## config.mk

```make
export PLATFORM = asap7
export DESIGN_NAME = smac_layer_scheduler
export DESIGN_NICKNAME = d
export VERILOG_FILES = /design/src/rtl/smac_layer_scheduler_pkg.sv /design/src/rtl/smac_out_skid.sv /design/src/rtl/smac_layer_scheduler.sv
export SDC_FILE = /design/constraint.sdc
export NUM_CORES = 1
export LEC_CHECK = 0
export ABC_AREA = 1
export BUFFER_PORTS_ARGS = -buffer_cell BUFx2_ASAP7_75t_R
export CORE_AREA = 1 1 32.3 32.5
export CORNER = TC
export DETAILED_ROUTE_END_ITERATION = 8
export DIE_AREA = 0 0 33.3 33.5
export GPL_ROUTABILITY_DRIVEN = 0
export MAX_ROUTING_LAYER = M5
export PLACE_DENSITY_LB_ADDON = 0.1
export REMOVE_ABC_BUFFERS = 1
export SETUP_SLACK_MARGIN = 10.0
export SYNTH_ARGS = -nofsm -noshare
export SYNTH_HDL_FRONTEND = slang
export SYNTH_SLANG_ARGS = --single-unit
```

## constraint.sdc

```tcl
# times in ps, capacitances in fF
create_clock -name clk -period 2960 [get_ports clk]
set_clock_uncertainty 10 [all_clocks]
set_input_delay 592 -clock clk [delete_from_list [all_inputs] [get_ports clk]]
set_output_delay 592 -clock clk [all_outputs]
set_load 1 [all_outputs]
```

## src/rtl/smac_layer_scheduler_pkg.sv

```systemverilog
// Shared types and constants for the SMAC layer scheduler.
//   layer_desc_t  : one layer descriptor; its fields drive the core's max_val_* inputs
//   sched_state_e : scheduler FSM state encoding
//   DrainDefault  : core run cycles after the last input beat of a layer
package smac_layer_scheduler_pkg;

   localparam int unsigned Pa  = 8;          // activation precision (bits)
   localparam int unsigned Pw  = 4;          // weight precision (bits)
   localparam int unsigned Mno = 288;        // max output count
   localparam int unsigned Mnv = 224 * 224;  // max input volume (beats)

   localparam int unsigned CntDoneW  = $clog2(Mno);
   localparam int unsigned CntQuantW = $clog2(Pa);
   localparam int unsigned CntOutW   = $clog2(Mno);
   localparam int unsigned CntReluW  = $clog2(Pw);
   localparam int unsigned FilGroupW = 4;
   localparam int unsigned InVolW    = $clog2(Mnv + 1);

   localparam int unsigned DrainDefault = 16;

   typedef struct packed {
      logic [CntDoneW-1:0]  cnt_done;
      logic [CntQuantW-1:0] cnt_quant;
      logic [CntOutW-1:0]   cnt_out;
      logic [CntReluW-1:0]  cnt_relu;
      logic [FilGroupW-1:0] fil_group;
      logic [InVolW-1:0]    in_vol;
   } layer_desc_t;

   typedef enum logic [2:0] {
      StIdle,
      StLoad,
      StRun,
      StDrain,
      StNext,
      StDone
   } sched_state_e;

endpackage

```

## src/rtl/smac_out_skid.sv

```systemverilog
// One-entry valid/ready output buffer between the core write-back and the sink.
//   in_valid/in_data   : write strobe and beat (caller only writes when not blocked)
//   out_valid/out_data : sink side, beat held until out_ready
//   out_ready          : sink accepts the held beat
//   blocked            : buffer full and sink not ready; upstream must stall
module smac_out_skid #(
   parameter int unsigned BW = 128
) (
   input  logic          clk,
   input  logic          rst,
   input  logic          in_valid,
   input  logic [BW-1:0] in_data,
   output logic          out_valid,
   output logic [BW-1:0] out_data,
   input  logic          out_ready,
   output logic          blocked
);

   logic          full_q, full_d;
   logic [BW-1:0] data_q;

   // A pop and a push in the same cycle leave the buffer full with the new beat.
   always_comb begin
      full_d = in_valid | (full_q & ~out_ready);
   end

   always_ff @(posedge clk or posedge rst) begin
      if (rst) begin
         full_q <= 1'b0;
         data_q <= '0;
      end else begin
         full_q <= full_d;
         if (in_valid) begin
            data_q <= in_data;
         end
      end
   end

   assign out_valid = full_q;
   assign out_data  = data_q;
   assign blocked   = full_q & ~out_ready;

endmodule

```

## src/rtl/smac_layer_scheduler.sv

```systemverilog
// Sequences the SMAC core through a programmed list of layers.
//   cfg_we/cfg_addr/cfg_desc : descriptor table write port (IDLE only)
//   num_layers/start         : run request (IDLE only); num_layers clamped to NL
//   busy/done/layer_idx      : run status
//   src_*                    : input stream, forwarded to core_in_data while running
//   dst_*                    : output stream, fed by a one-entry buffer from core_out_*
//   core_stall_n             : core run enable
//   max_val_*                : per-layer core configuration, updated only in LOAD
module smac_layer_scheduler
   import smac_layer_scheduler_pkg::*;
#(
   parameter int unsigned BW    = 128,
   parameter int unsigned NL    = 8,
   parameter int unsigned DRAIN = DrainDefault,
   localparam int unsigned IdxW = $clog2(NL)
) (
   input  logic                 clk,
   input  logic                 rst,
   input  logic                 cfg_we,
   input  logic [IdxW-1:0]      cfg_addr,
   input  layer_desc_t          cfg_desc,
   input  logic [IdxW:0]        num_layers,
   input  logic                 start,
   output logic                 busy,
   output logic                 done,
   output logic [IdxW-1:0]      layer_idx,
   input  logic                 src_valid,
   output logic                 src_ready,
   input  logic [BW-1:0]        src_data,
   output logic                 dst_valid,
   input  logic                 dst_ready,
   output logic [BW-1:0]        dst_data,
   output logic                 core_stall_n,
   output logic [BW-1:0]        core_in_data,
   input  logic [BW-1:0]        core_out_data,
   input  logic                 core_out_valid,
   output logic [CntDoneW-1:0]  max_val_cnt_done,
   output logic [CntQuantW-1:0] max_val_cnt_quant,
   output logic [CntOutW-1:0]   max_val_cnt_out,
   output logic [CntReluW-1:0]  max_val_cnt_relu,
   output logic [FilGroupW-1:0] max_val_fil_group,
   output logic [InVolW-1:0]    max_val_in_vol
);

   localparam int unsigned DrainW = $clog2(DRAIN + 1);
   localparam logic [IdxW:0] NlVal = (IdxW + 1)'(NL);

   sched_state_e        state_q, state_d;
   layer_desc_t         desc_tbl_q [NL];
   layer_desc_t         cfg_q;
   logic [IdxW-1:0]     layer_idx_q;
   logic [IdxW:0]       num_layers_q;
   logic [IdxW:0]       nl_clamped;
   logic [InVolW-1:0]   beat_cnt_q;
   logic [DrainW-1:0]   drain_cnt_q;
   logic                blocked;
   logic                src_hs;
   logic                has_beats;
   logic                beat_last;
   logic                drain_last;
   logic                last_layer;

   assign nl_clamped = (num_layers > NlVal) ? NlVal : num_layers;
   assign has_beats  = (cfg_q.in_vol != '0);
   assign beat_last  = (beat_cnt_q == cfg_q.in_vol - InVolW'(1));
   assign drain_last = (drain_cnt_q == DrainW'(DRAIN - 1));
   assign last_layer = (layer_idx_q == IdxW'(num_layers_q - 1'b1));
   assign src_hs     = src_valid & src_ready;

   // Stream gating: the core only runs when its input beat (RUN) exists and the
   // output buffer can take whatever it writes back.
   always_comb begin
      core_stall_n = 1'b0;
      src_ready    = 1'b0;
      core_in_data = '0;
      unique case (state_q)
         StRun: begin
            core_stall_n = src_valid & ~blocked & has_beats;
            src_ready    = core_stall_n;
            core_in_data = src_data;
         end
         StDrain: begin
            core_stall_n = ~blocked;
         end
         default: ;
      endcase
   end

   always_comb begin
      state_d = state_q;
      unique case (state_q)
         StIdle: begin
            if (start) begin
               state_d = (num_layers == '0) ? StDone : StLoad;
            end
         end
         StLoad: state_d = StRun;
         StRun: begin
            if (!has_beats || (src_hs && beat_last)) begin
               state_d = StDrain;
            end
         end
         StDrain: begin
            if (core_stall_n && drain_last) begin
               state_d = StNext;
            end
         end
         StNext:  state_d = last_layer ? StDone : StLoad;
         StDone:  state_d = StIdle;
         default: state_d = StIdle;
      endcase
   end

   always_ff @(posedge clk or posedge rst) begin
      if (rst) begin
         state_q      <= StIdle;
         cfg_q        <= '0;
         layer_idx_q  <= '0;
         num_layers_q <= '0;
         beat_cnt_q   <= '0;
         drain_cnt_q  <= '0;
         for (int i = 0; i < NL; i++) begin
            desc_tbl_q[i] <= '0;
         end
      end else begin
         state_q <= state_d;
         unique case (state_q)
            StIdle: begin
               if (cfg_we) begin
                  desc_tbl_q[cfg_addr] <= cfg_desc;
               end
               if (start) begin
                  num_layers_q <= nl_clamped;
                  layer_idx_q  <= '0;
               end
            end
            StLoad: begin
               cfg_q       <= desc_tbl_q[layer_idx_q];
               beat_cnt_q  <= '0;
               drain_cnt_q <= '0;
            end
            StRun: begin
               if (src_hs) begin
                  beat_cnt_q <= beat_cnt_q + InVolW'(1);
               end
            end
            StDrain: begin
               if (core_stall_n) begin
                  drain_cnt_q <= drain_cnt_q + DrainW'(1);
               end
            end
            StNext:  layer_idx_q <= layer_idx_q + 1'b1;
            default: ;
         endcase
      end
   end

   // Write-back while the core is stalled is not a real beat and is dropped.
   smac_out_skid #(
      .BW(BW)
   ) u_out_skid (
      .clk       (clk),
      .rst       (rst),
      .in_valid  (core_out_valid & core_stall_n),
      .in_data   (core_out_data),
      .out_valid (dst_valid),
      .out_data  (dst_data),
      .out_ready (dst_ready),
      .blocked   (blocked)
   );

   assign busy      = (state_q == StLoad) || (state_q == StRun) ||
                      (state_q == StDrain) || (state_q == StNext);
   assign done      = (state_q == StDone);
   assign layer_idx = layer_idx_q;

   assign max_val_cnt_done  = cfg_q.cnt_done;
   assign max_val_cnt_quant = cfg_q.cnt_quant;
   assign max_val_cnt_out   = cfg_q.cnt_out;
   assign max_val_cnt_relu  = cfg_q.cnt_relu;
   assign max_val_fil_group = cfg_q.fil_group;
   assign max_val_in_vol    = cfg_q.in_vol;

endmodule

```

==> results of run 1 <==
## cells by family after synthesis
logic type,after synthesis
flip-flops,546
AO/OA/AOI/OAI,931
other,1
AND/OR/NAND/NOR,792
XOR/XNOR,30
buffers and inverters,464
## layout by cell type, fill, tap and decap left out, drive strengths merged, types with 15 or more instances in the layout
cell and n:
INV 246, AO21 706, DFFASRHQN 546, NAND2 50
AOI21 15, BUF 706, XOR2 24, OA21 71
NOR2 387, OA211 77, OAI21 17, AND3 288
TIEHI 546, OR3 37, OAI22 43
## per-layer routing
layer / wire length (um) / track usage (%) / part of all wire, % / vias up
M1: - / - / - / 10700
M2: 4070 / 26.0 / 36 / 16700
M3: 5470 / 24.1 / 49 / 1690
M4: 1030 / 3.11 / 9.2 / 421
M5: 703 / 4.54 / 6.2 / 0
M6: 0 / - / 0 / 0
M7: 0 / - / 0 / -
## flip-flops by register name, summed over array words and instances, names as in the netlist, 4 cells and up
register             count
u_out_skid.out_data    128
max_val_in_vol          16
beat_cnt_q              16
desc_tbl_q             344
max_val_fil_group        4
max_val_cnt_done         9
max_val_cnt_out          9
drain_cnt_q              5
## through the flow
step	instance area, sq um	total power (uW)	hold WS (ps)	util (%)
global placement	463	965	47.7	47.3
finish	477	1130	47.2	48.7
detailed placement	463	966	47.2	47.3
floorplan	405	858	45.8	-
CTS	477	1140	47.5	48.7
global route	477	1170	49.1	48.7
## power groups by stage
| stage | Combinational, uW | Clock [uW] | Sequential [uW] |
|---|---|---|---|
| finish | 505 | 171 | 458 |
| global route | 530 | 179 | 464 |
| CTS | 506 | 173 | 458 |
| detailed placement | 504 | 0 | 463 |
| global placement | 502 | 0 | 463 |
| floorplan | 388 | 0 | 470 |
## cells in the mapped netlist (all sizes together), types with 7 or more instances
cell type	n
AND2	7
AND3	288
AO21	706
AOI21	15
BUF	224
DFFASRHQN	546
INV	240
NAND2	50
NAND3	8
NOR2	387
OA21	71
OA211	77
OAI21	17
OAI22	43
OR3	37
XOR2	24
## how the worst max path moves through the flow
stage	to	slack [ps]	cells past startpoint
floorplan	beat_cnt_q[0]$_DFFE_PP0P_	832	1
global placement	core_stall_n	1601	7
detailed placement	core_stall_n	1601	7
CTS	core_stall_n	1601	7
global route	core_stall_n	1593	7
finish	core_stall_n	1603	7
## final cells by class
cell class / instances / area, sq um
Inverter: 240 / 10.8
Multi-Input combinational cell: 1753 / 164
Tap cell: 291 / 8.49
Timing Repair Buffer: 652 / 49.3
Clock buffer: 54 / 13.0
Clock inverter: 6 / 0.671
Tie cell: 546 / 23.9
Sequential cell: 546 / 207
Fill cell: 5321 / 502
## worst max-delay path, stage by stage
cell and delay, ps:
BUFx2 17, OA21x2 22, INVx1 10, NOR2x1 13, OAI21x1 35, NAND2x2 35
BUFx2 28
==> impl_metrics.yaml, run 1 <==
run_status:
  status: "finished clean"
yosys:
  synth_flop_cell: "DFFASRHQNx1"
  synth_compound_area_share_pct: 22.2
  synth_xor_area_share_pct: 1.21
  ys_ff_latch: 546
  syn-cell-area_sq_um: 398
  synth_comb_area_leader: "compound AO/OA/AOI/OAI gates"
  synth_fa_ha_area_share_pct: 0
  ys_top_cells_by_area: "DFFASRHQNx1 (52%), AO21x1 (16%), NOR2x1 (8.5%), AND3x1 (6.3%), BUFx2 (3.6%)"
  synth_top_cell_area_share_pct: 52.0
  synthSimpleGateAreaFrac_pct: 17.8
  ys_warn_count: 1
  seq_area_frac_synth_pct: 52.0
  syn_area_per_cell_sq_um: 0.144
  synth_top_area_cell: "DFFASRHQNx1"
  ys_types: 34
  synthArstFlopShare_pct: 100
  synthCells: 2764
setup_path:
  cp-end-kind: "output port"
  required_ps: 2358
  crit_start: "src_valid"
  reg2reg_from: "state_q[2]$_DFFE_PP0P_"
  r2r_slack_ps: 2327
  reg2reg_depth: 11
  path_max_fanout: 5
  worstSetupPathType: "input port to output port"
  worstPathArrival_ps: 755
  worst_r2r_endpoint: "u_out_skid.out_data[82]$_DFFE_PP0P_"
  start_kind: "input port"
cells_and_area:
  final_nets: 4086
  fin_cells: 4088
  area_growth_pct: 19.8
  antenna_cells: 0
  layout-drive-gt1-share_pct: 24.0
global_route:
  grt_overflow: 0
  grt_usage_pct: 15.3
  grt_pass1_vias: 26100
  grt_max_degree: 132
  grt_pass1_wl_um: 16300
pwr:
  p_per_area_nw_per_um2: 2380
  internal-power_uw: 740
  p_comb_share_pct: 44.5
  ir_worst_vdd_mv: 1.02
  swShare_pct: 34.7
  cellLeakagePower_uw: 0.322
  clkPwrFrac_pct: 15.1
  power.net_switching_uw: 393
  p_seq_share_pct: 40.4
clock_tree:
  holdBufCountCts: 0
  cts_buffer_depth: 3
  numCtsBuffers: 34
  clkSlewWorstSetupHoldPaths_ps: 15
  cts-root-buf: "BUFx8"
  cts_sinks: 546
  clk_latency_ps: 94
  cts_tree: "done"
  cts_max_level: 2
  post_cts_resized: 0
  postCtsSetupBuffers: 0
floorplan:
  fp.dieArea_sq_um: 1120
  start_util_pct: 40.7
  die_height_um: 33.5
  dieWidth_um: 33.3
  core_sq_um: 979
  io_pins: 620
  fp-row-count: 116
timing:
  period_share_pct: 45.9
  rsz0062_at_grt: "false"
  maxSlewViolCount: 0
  fin_crit_ps: 1357
  fmax_ghz: 0.737
  tightest_slew_ps: 251
  slew-limit-headroom_pct: 21.6
  hold_violations: 0
  finalSetupViolations: 0
  tns_ps: 0
  fin_ws_ps: 1603
worst_hold_path:
  whs_endpoint: "max_val_cnt_done[0]$_DFFE_PP0P_"
  hold_class: "flop to flop"
  hold_start: "max_val_cnt_done[0]$_DFFE_PP0P_"
  holdPathStages: 1
flow_run:
  maxCapViolCount: 0
drt:
  drtAntennaViolNets: 0
  wl_per_cell_um: 2.76
  dr.pass1.iters: 4
  avgViaCountPerCell: 7.22
  routed_wl_um: 11300
  vias: 29500
  drc: 0
  first_iter_violations: 632
place:
  io_buffers: 619
  dpl.cell_count: 4027
  dp_slack_ps: 1601
  hpwl_um: 7040
(Power assumes the default switching activity.)
==> inputs of run 2 (changes only) <==
Clock period 2960 ps to 1215 ps, I/O delays scaled along.
==> run 2 against run 1 <==
Compared with the run above: the run now ends with max-slew violations unresolved; critical path depth grew 1; core utilization barely moved; sequential power is 140% higher; final area barely moved; sequential cell count did not move.
==> impl_metrics.yaml, run 2 (synthesized netlist as in run 1, its figures left out) <==
timing:
  rsz0062_at_grt: "false"
  holdWs_ps: 47.7
  tns_ps: 0
  maxSlewViolCount: 4
  period_share_pct: 64.2
  fin_crit_ps: 780
  slew-limit-headroom_pct: -0.251
  fmax_ghz: 1.28
  hold_violations: 0
  tightest_slew_ps: 321
  finalSetupViolations: 0
setup_path:
  reg2reg_depth: 11
  required_ps: 962
  worstPathArrival_ps: 527
  path_max_fanout: 131
  cp-end-kind: "output port"
  worstSetupPathType: "flop to output port"
  start_kind: "flop"
run_status:
  status: "finished, violations left"
  violations: "max-slew violations"
global_route:
  grt_usage_pct: 15.3
  grt_overflow: 0
  grt_pass1_wl_um: 16300
  grt_max_degree: 132
  grt_pass1_vias: 26200
clock_tree:
  numCtsBuffers: 31
  postCtsSetupBuffers: 0
  holdBufCountCts: 0
  cts_tree: "done"
  clk_latency_ps: 106
  cts_max_level: 1
  clkSlewWorstSetupHoldPaths_ps: 18
  cts-root-buf: "BUFx8"
  post_cts_resized: 0
  cts_sinks: 546
  cts_buffer_depth: 3
floorplan:
  fp-row-count: 116
  fp.dieArea_sq_um: 1120
  io_pins: 620
  dieWidth_um: 33.3
  core_sq_um: 979
  die_height_um: 33.5
  start_util_pct: 40.7
drt:
  vias: 29600
  dr.pass1.iters: 4
  avgViaCountPerCell: 7.26
  wl_per_cell_um: 2.76
  first_iter_violations: 613
  top_layer: "M5"
  drc: 0
  routed_wl_um: 11300
  drtAntennaViolNets: 0
  m2_length_um: 4060
  wl_m4_um: 1090
  route.m3.wl_um: 5450
cells_and_area:
  layout-drive-gt1-share_pct: 24.0
  fillers: 5374
  area_growth_pct: 19.7
  regMostFlops: "desc_tbl_q"
  largest_reg_flops: 344
  antenna_cells: 0
  final_cell_mix: "AO21x1 (706), BUFx2 (623), DFFASRHQNx1 (546), TIEHIx1 (546), NOR2x1 (385)"
  final_common_cell: "AO21x1"
  final_nets: 4083
flow_run:
  maxCapViolCount: 0
place:
  io_buffers: 619
  hpwl_um: 7110
worst_hold_path:
  hold_class: "flop to flop"
  holdPathStages: 1
pwr:
  p_per_area_nw_per_um2: 5770
  cellLeakagePower_uw: 0.321
  ir_worst_vdd_mv: 2.47
run 2: final cells by class:
class,count,area [sq um],share of cell area [%]
clock buffers,50,12.5,2.63
repair buffers,652,49.4,10.4
well taps,291,8.49,1.78
flip-flops and latches,546,207,43.4
inverters,240,10.8,2.26
clock inverters,7,0.802,0.168
multi-input cells,1753,164,34.4
tie cells,546,23.9,5.01
run 2: metal layers:
| metal | global-route usage [%] | up-vias |
|---|---|---|
| M2 | 26.2 | 16800 |
| M7 | - | - |
| M1 | - | 10700 |
| M6 | - | 0 |
| M4 | 3.09 | 390 |
| M5 | 4.21 | 0 |
| M3 | 24.0 | 1775 |
run 2: power by group:
group	internal (uW)	leakage, uW	switching [uW]
clock	218	0.0203	192
sequential	937	0.100	177
combinational	641	0.200	587
total	1800	0.321	956
run 2: through the flow:
stage               instance area, sq um  setup WS [ps]  util, %  cells  total power (uW)
finish                               477            435     48.7   4085              2750
global route                         477            393     48.7   4085              2850
CTS                                  476            424     48.6   4084              2760
detailed placement                   463            485     47.3   4027              2350
global placement                     463            485     47.3   4027              2350
floorplan                            405           -564        -   3085              2090
run 2: worst paths after layout:
check | from | end | slack (ps)
setup / recovery | state_q[2]$_DFFE_PP0P_ | core_stall_n | 435
hold / removal | max_val_cnt_done[4]$_DFFE_PP0P_ | max_val_cnt_done[4]$_DFFE_PP0P_ | 48
setup reg to reg | state_q[2]$_DFFE_PP0P_ | u_out_skid.out_data[59]$_DFFE_PP0P_ | 560
hold reg to reg | max_val_cnt_done[4]$_DFFE_PP0P_ | max_val_cnt_done[4]$_DFFE_PP0P_ | 48
max in group asynchronous | rst | beat_cnt_q[1]$_DFFE_PP0P_ | 704
min in group asynchronous | rst | u_out_skid.out_data[41]$_DFFE_PP0P_ | 151
run 2: worst max-delay path, cell delays in order (launching register included):
cell	delay [ps]
DFFASRHQNx1	72
INVx1	28
NOR2x1	18
BUFx6f	63
NAND2x1	42
NOR2x1	22
OAI21x1	34
NAND2x2	69
BUFx2	45
==> inputs of run 3 (changes only) <==
Clock period 1215 ps to 740 ps, I/O delays scaled along.
==> run 3 against run 2 <==
Compared with the run above: the flow now finishes without violations; clock power increased by 70%; core utilization up 0.21 points; clock-buffer cell count shrank 1; largest power group unchanged.
==> impl_metrics.yaml, run 3 (synthesized netlist as in run 1, its figures left out) <==
run_status:
  status: "finished clean"
clock_tree:
  cts_tree: "done"
  numCtsBuffers: 34
  clk_latency_ps: 95
  cts_max_level: 2
  post_cts_resized: 0
  cts-root-buf: "BUFx8"
  postCtsSetupBuffers: 0
  holdBufCountCts: 0
  cts_sinks: 546
  cts_buffer_depth: 3
  clkSlewWorstSetupHoldPaths_ps: 16
drt:
  first_iter_violations: 733
  drc: 0
  wl_per_cell_um: 2.78
  routed_wl_um: 11400
  dr.pass1.iters: 5
  vias: 29700
  avgViaCountPerCell: 7.25
  drtAntennaViolNets: 0
setup_path:
  worstSetupPathType: "flop to output port"
  worst_r2r_endpoint: "u_out_skid.out_data[30]$_DFFE_PP0P_"
  required_ps: 582
  path_max_fanout: 129
  max_stage_delay_ps: 71
  reg2reg_from: "state_q[2]$_DFFE_PP0P_"
  cp_top_family: "buffers and inverters"
  cp-end-kind: "output port"
  worstPathArrival_ps: 424
  critical_path_cell_count: 6
  r2r_slack_ps: 225
  crit_start: "state_q[0]$_DFFE_PP0P_"
  slowest_stage: "DFFASRHQNx1"
  critical_path_buf_inv_count: 4
  reg2reg_depth: 9
  crit_chain: "BUFx6f -> INVx1 -> AND3x1 -> BUFx3 -> OR3x1 -> BUFx2"
  crit_end: "busy"
  start_kind: "flop"
floorplan:
  io_pins: 620
  fp.dieArea_sq_um: 1120
  fp-row-count: 116
  dieWidth_um: 33.3
  start_util_pct: 40.7
  core_sq_um: 979
  die_height_um: 33.5
timing:
  fin_crit_ps: 582
  tns_ps: 0
  hold_violations: 0
  period_share_pct: 78.6
  fmax_ghz: 1.72
  maxSlewViolCount: 0
  rsz0062_at_grt: "false"
  finalSetupViolations: 0
  slew-limit-headroom_pct: 12.6
  tightest_slew_ps: 280
global_route:
  grt_pass1_vias: 26400
  grt_pass1_wl_um: 16500
  grt_max_degree: 131
  grt_overflow: 0
  grt_usage_pct: 15.5
cells_and_area:
  multi_input_area_sq_um: 164
  regMostFlops: "desc_tbl_q"
  antenna_cells: 0
  utilization_pct: 48.9
  largest_reg_flops: 344
  final_nets: 4092
  area_growth_pct: 20.2
  fin_cells: 4093
  final_common_cell: "AO21x1"
  stdcell_area_sq_um: 479
  layout-drive-gt1-share_pct: 24.1
  final_cell_mix: "AO21x1 (706), BUFx2 (622), DFFASRHQNx1 (546), TIEHIx1 (546), NOR2x1 (385)"
  fillers: 5270
  register_area_sq_um: 207
place:
  io_buffers: 619
  dpl.cell_count: 4033
  hpwl_um: 7310
  place_area_sq_um: 464
pwr:
  p_per_area_nw_per_um2: 9520
  cellLeakagePower_uw: 0.325
  ir_worst_vdd_mv: 3.91
flow_run:
  maxCapViolCount: 0
worst_hold_path:
  hold_class: "flop to flop"
  hold_start: "max_val_cnt_done[0]$_DFFE_PP0P_"
run 3: worst min-delay path by stage:
stage,end,depth (start not counted)
2_1_floorplan,max_val_cnt_done[0]$_DFFE_PP0P_,1
3_3_place_gp,max_val_fil_group[1]$_DFFE_PP0P_,1
3_5_place_dp,max_val_cnt_quant[1]$_DFFE_PP0P_,1
4_1_cts,max_val_cnt_done[5]$_DFFE_PP0P_,1
5_1_grt,max_val_cnt_out[8]$_DFFE_PP0P_,1
6_report,max_val_cnt_done[0]$_DFFE_PP0P_,1
run 3: layout make-up:
type	count	share of cell area, %
tie cells	546	4.99
multi-input cells	1753	34.2
clock buffers	49	2.71
well taps	291	1.77
clock inverters	10	0.241
flip-flops and latches	546	43.2
repair buffers	658	10.6
inverters	240	2.25
run 3: worst reg2reg max path: cells and delay by family, from the launching register on:
family | cells | stage delay, ps
and+or+nand+nor | 4 | 234
AOI/OAI and AO/OA | 1 | 18
buffers and inverters | 4 | 157
DFF | 1 | 72
run 3: per-stage QoR:
stage | setup slack (ps) | hold slack (ps) | power (uW)
2_1_floorplan | -944 | 45.8 | 3430
3_3_place_gp | 245 | 48.2 | 3870
5_1_grt | 128 | 49.7 | 4720
3_5_place_dp | 247 | 47.5 | 3870
6_report | 158 | 48.1 | 4560
4_1_cts | 152 | 47.9 | 4570
run 3: report_power, final:
part	leakage, uW	switching (uW)	internal (uW)
clock network	0.0213	325	374
registers	0.100	294	1540
logic	0.203	967	1060
total	0.325	1590	2970
run 3: layer usage:
metal / share of wire [%] / wire [um] / GRT usage [%]
M2: 35 / 4030 / 26.0
M6: 0 / 0 / -
M7: 0 / 0 / -
M5: 5.7 / 650 / 4.15
M3: 49 / 5600 / 24.8
M4: 9.7 / 1110 / 3.41
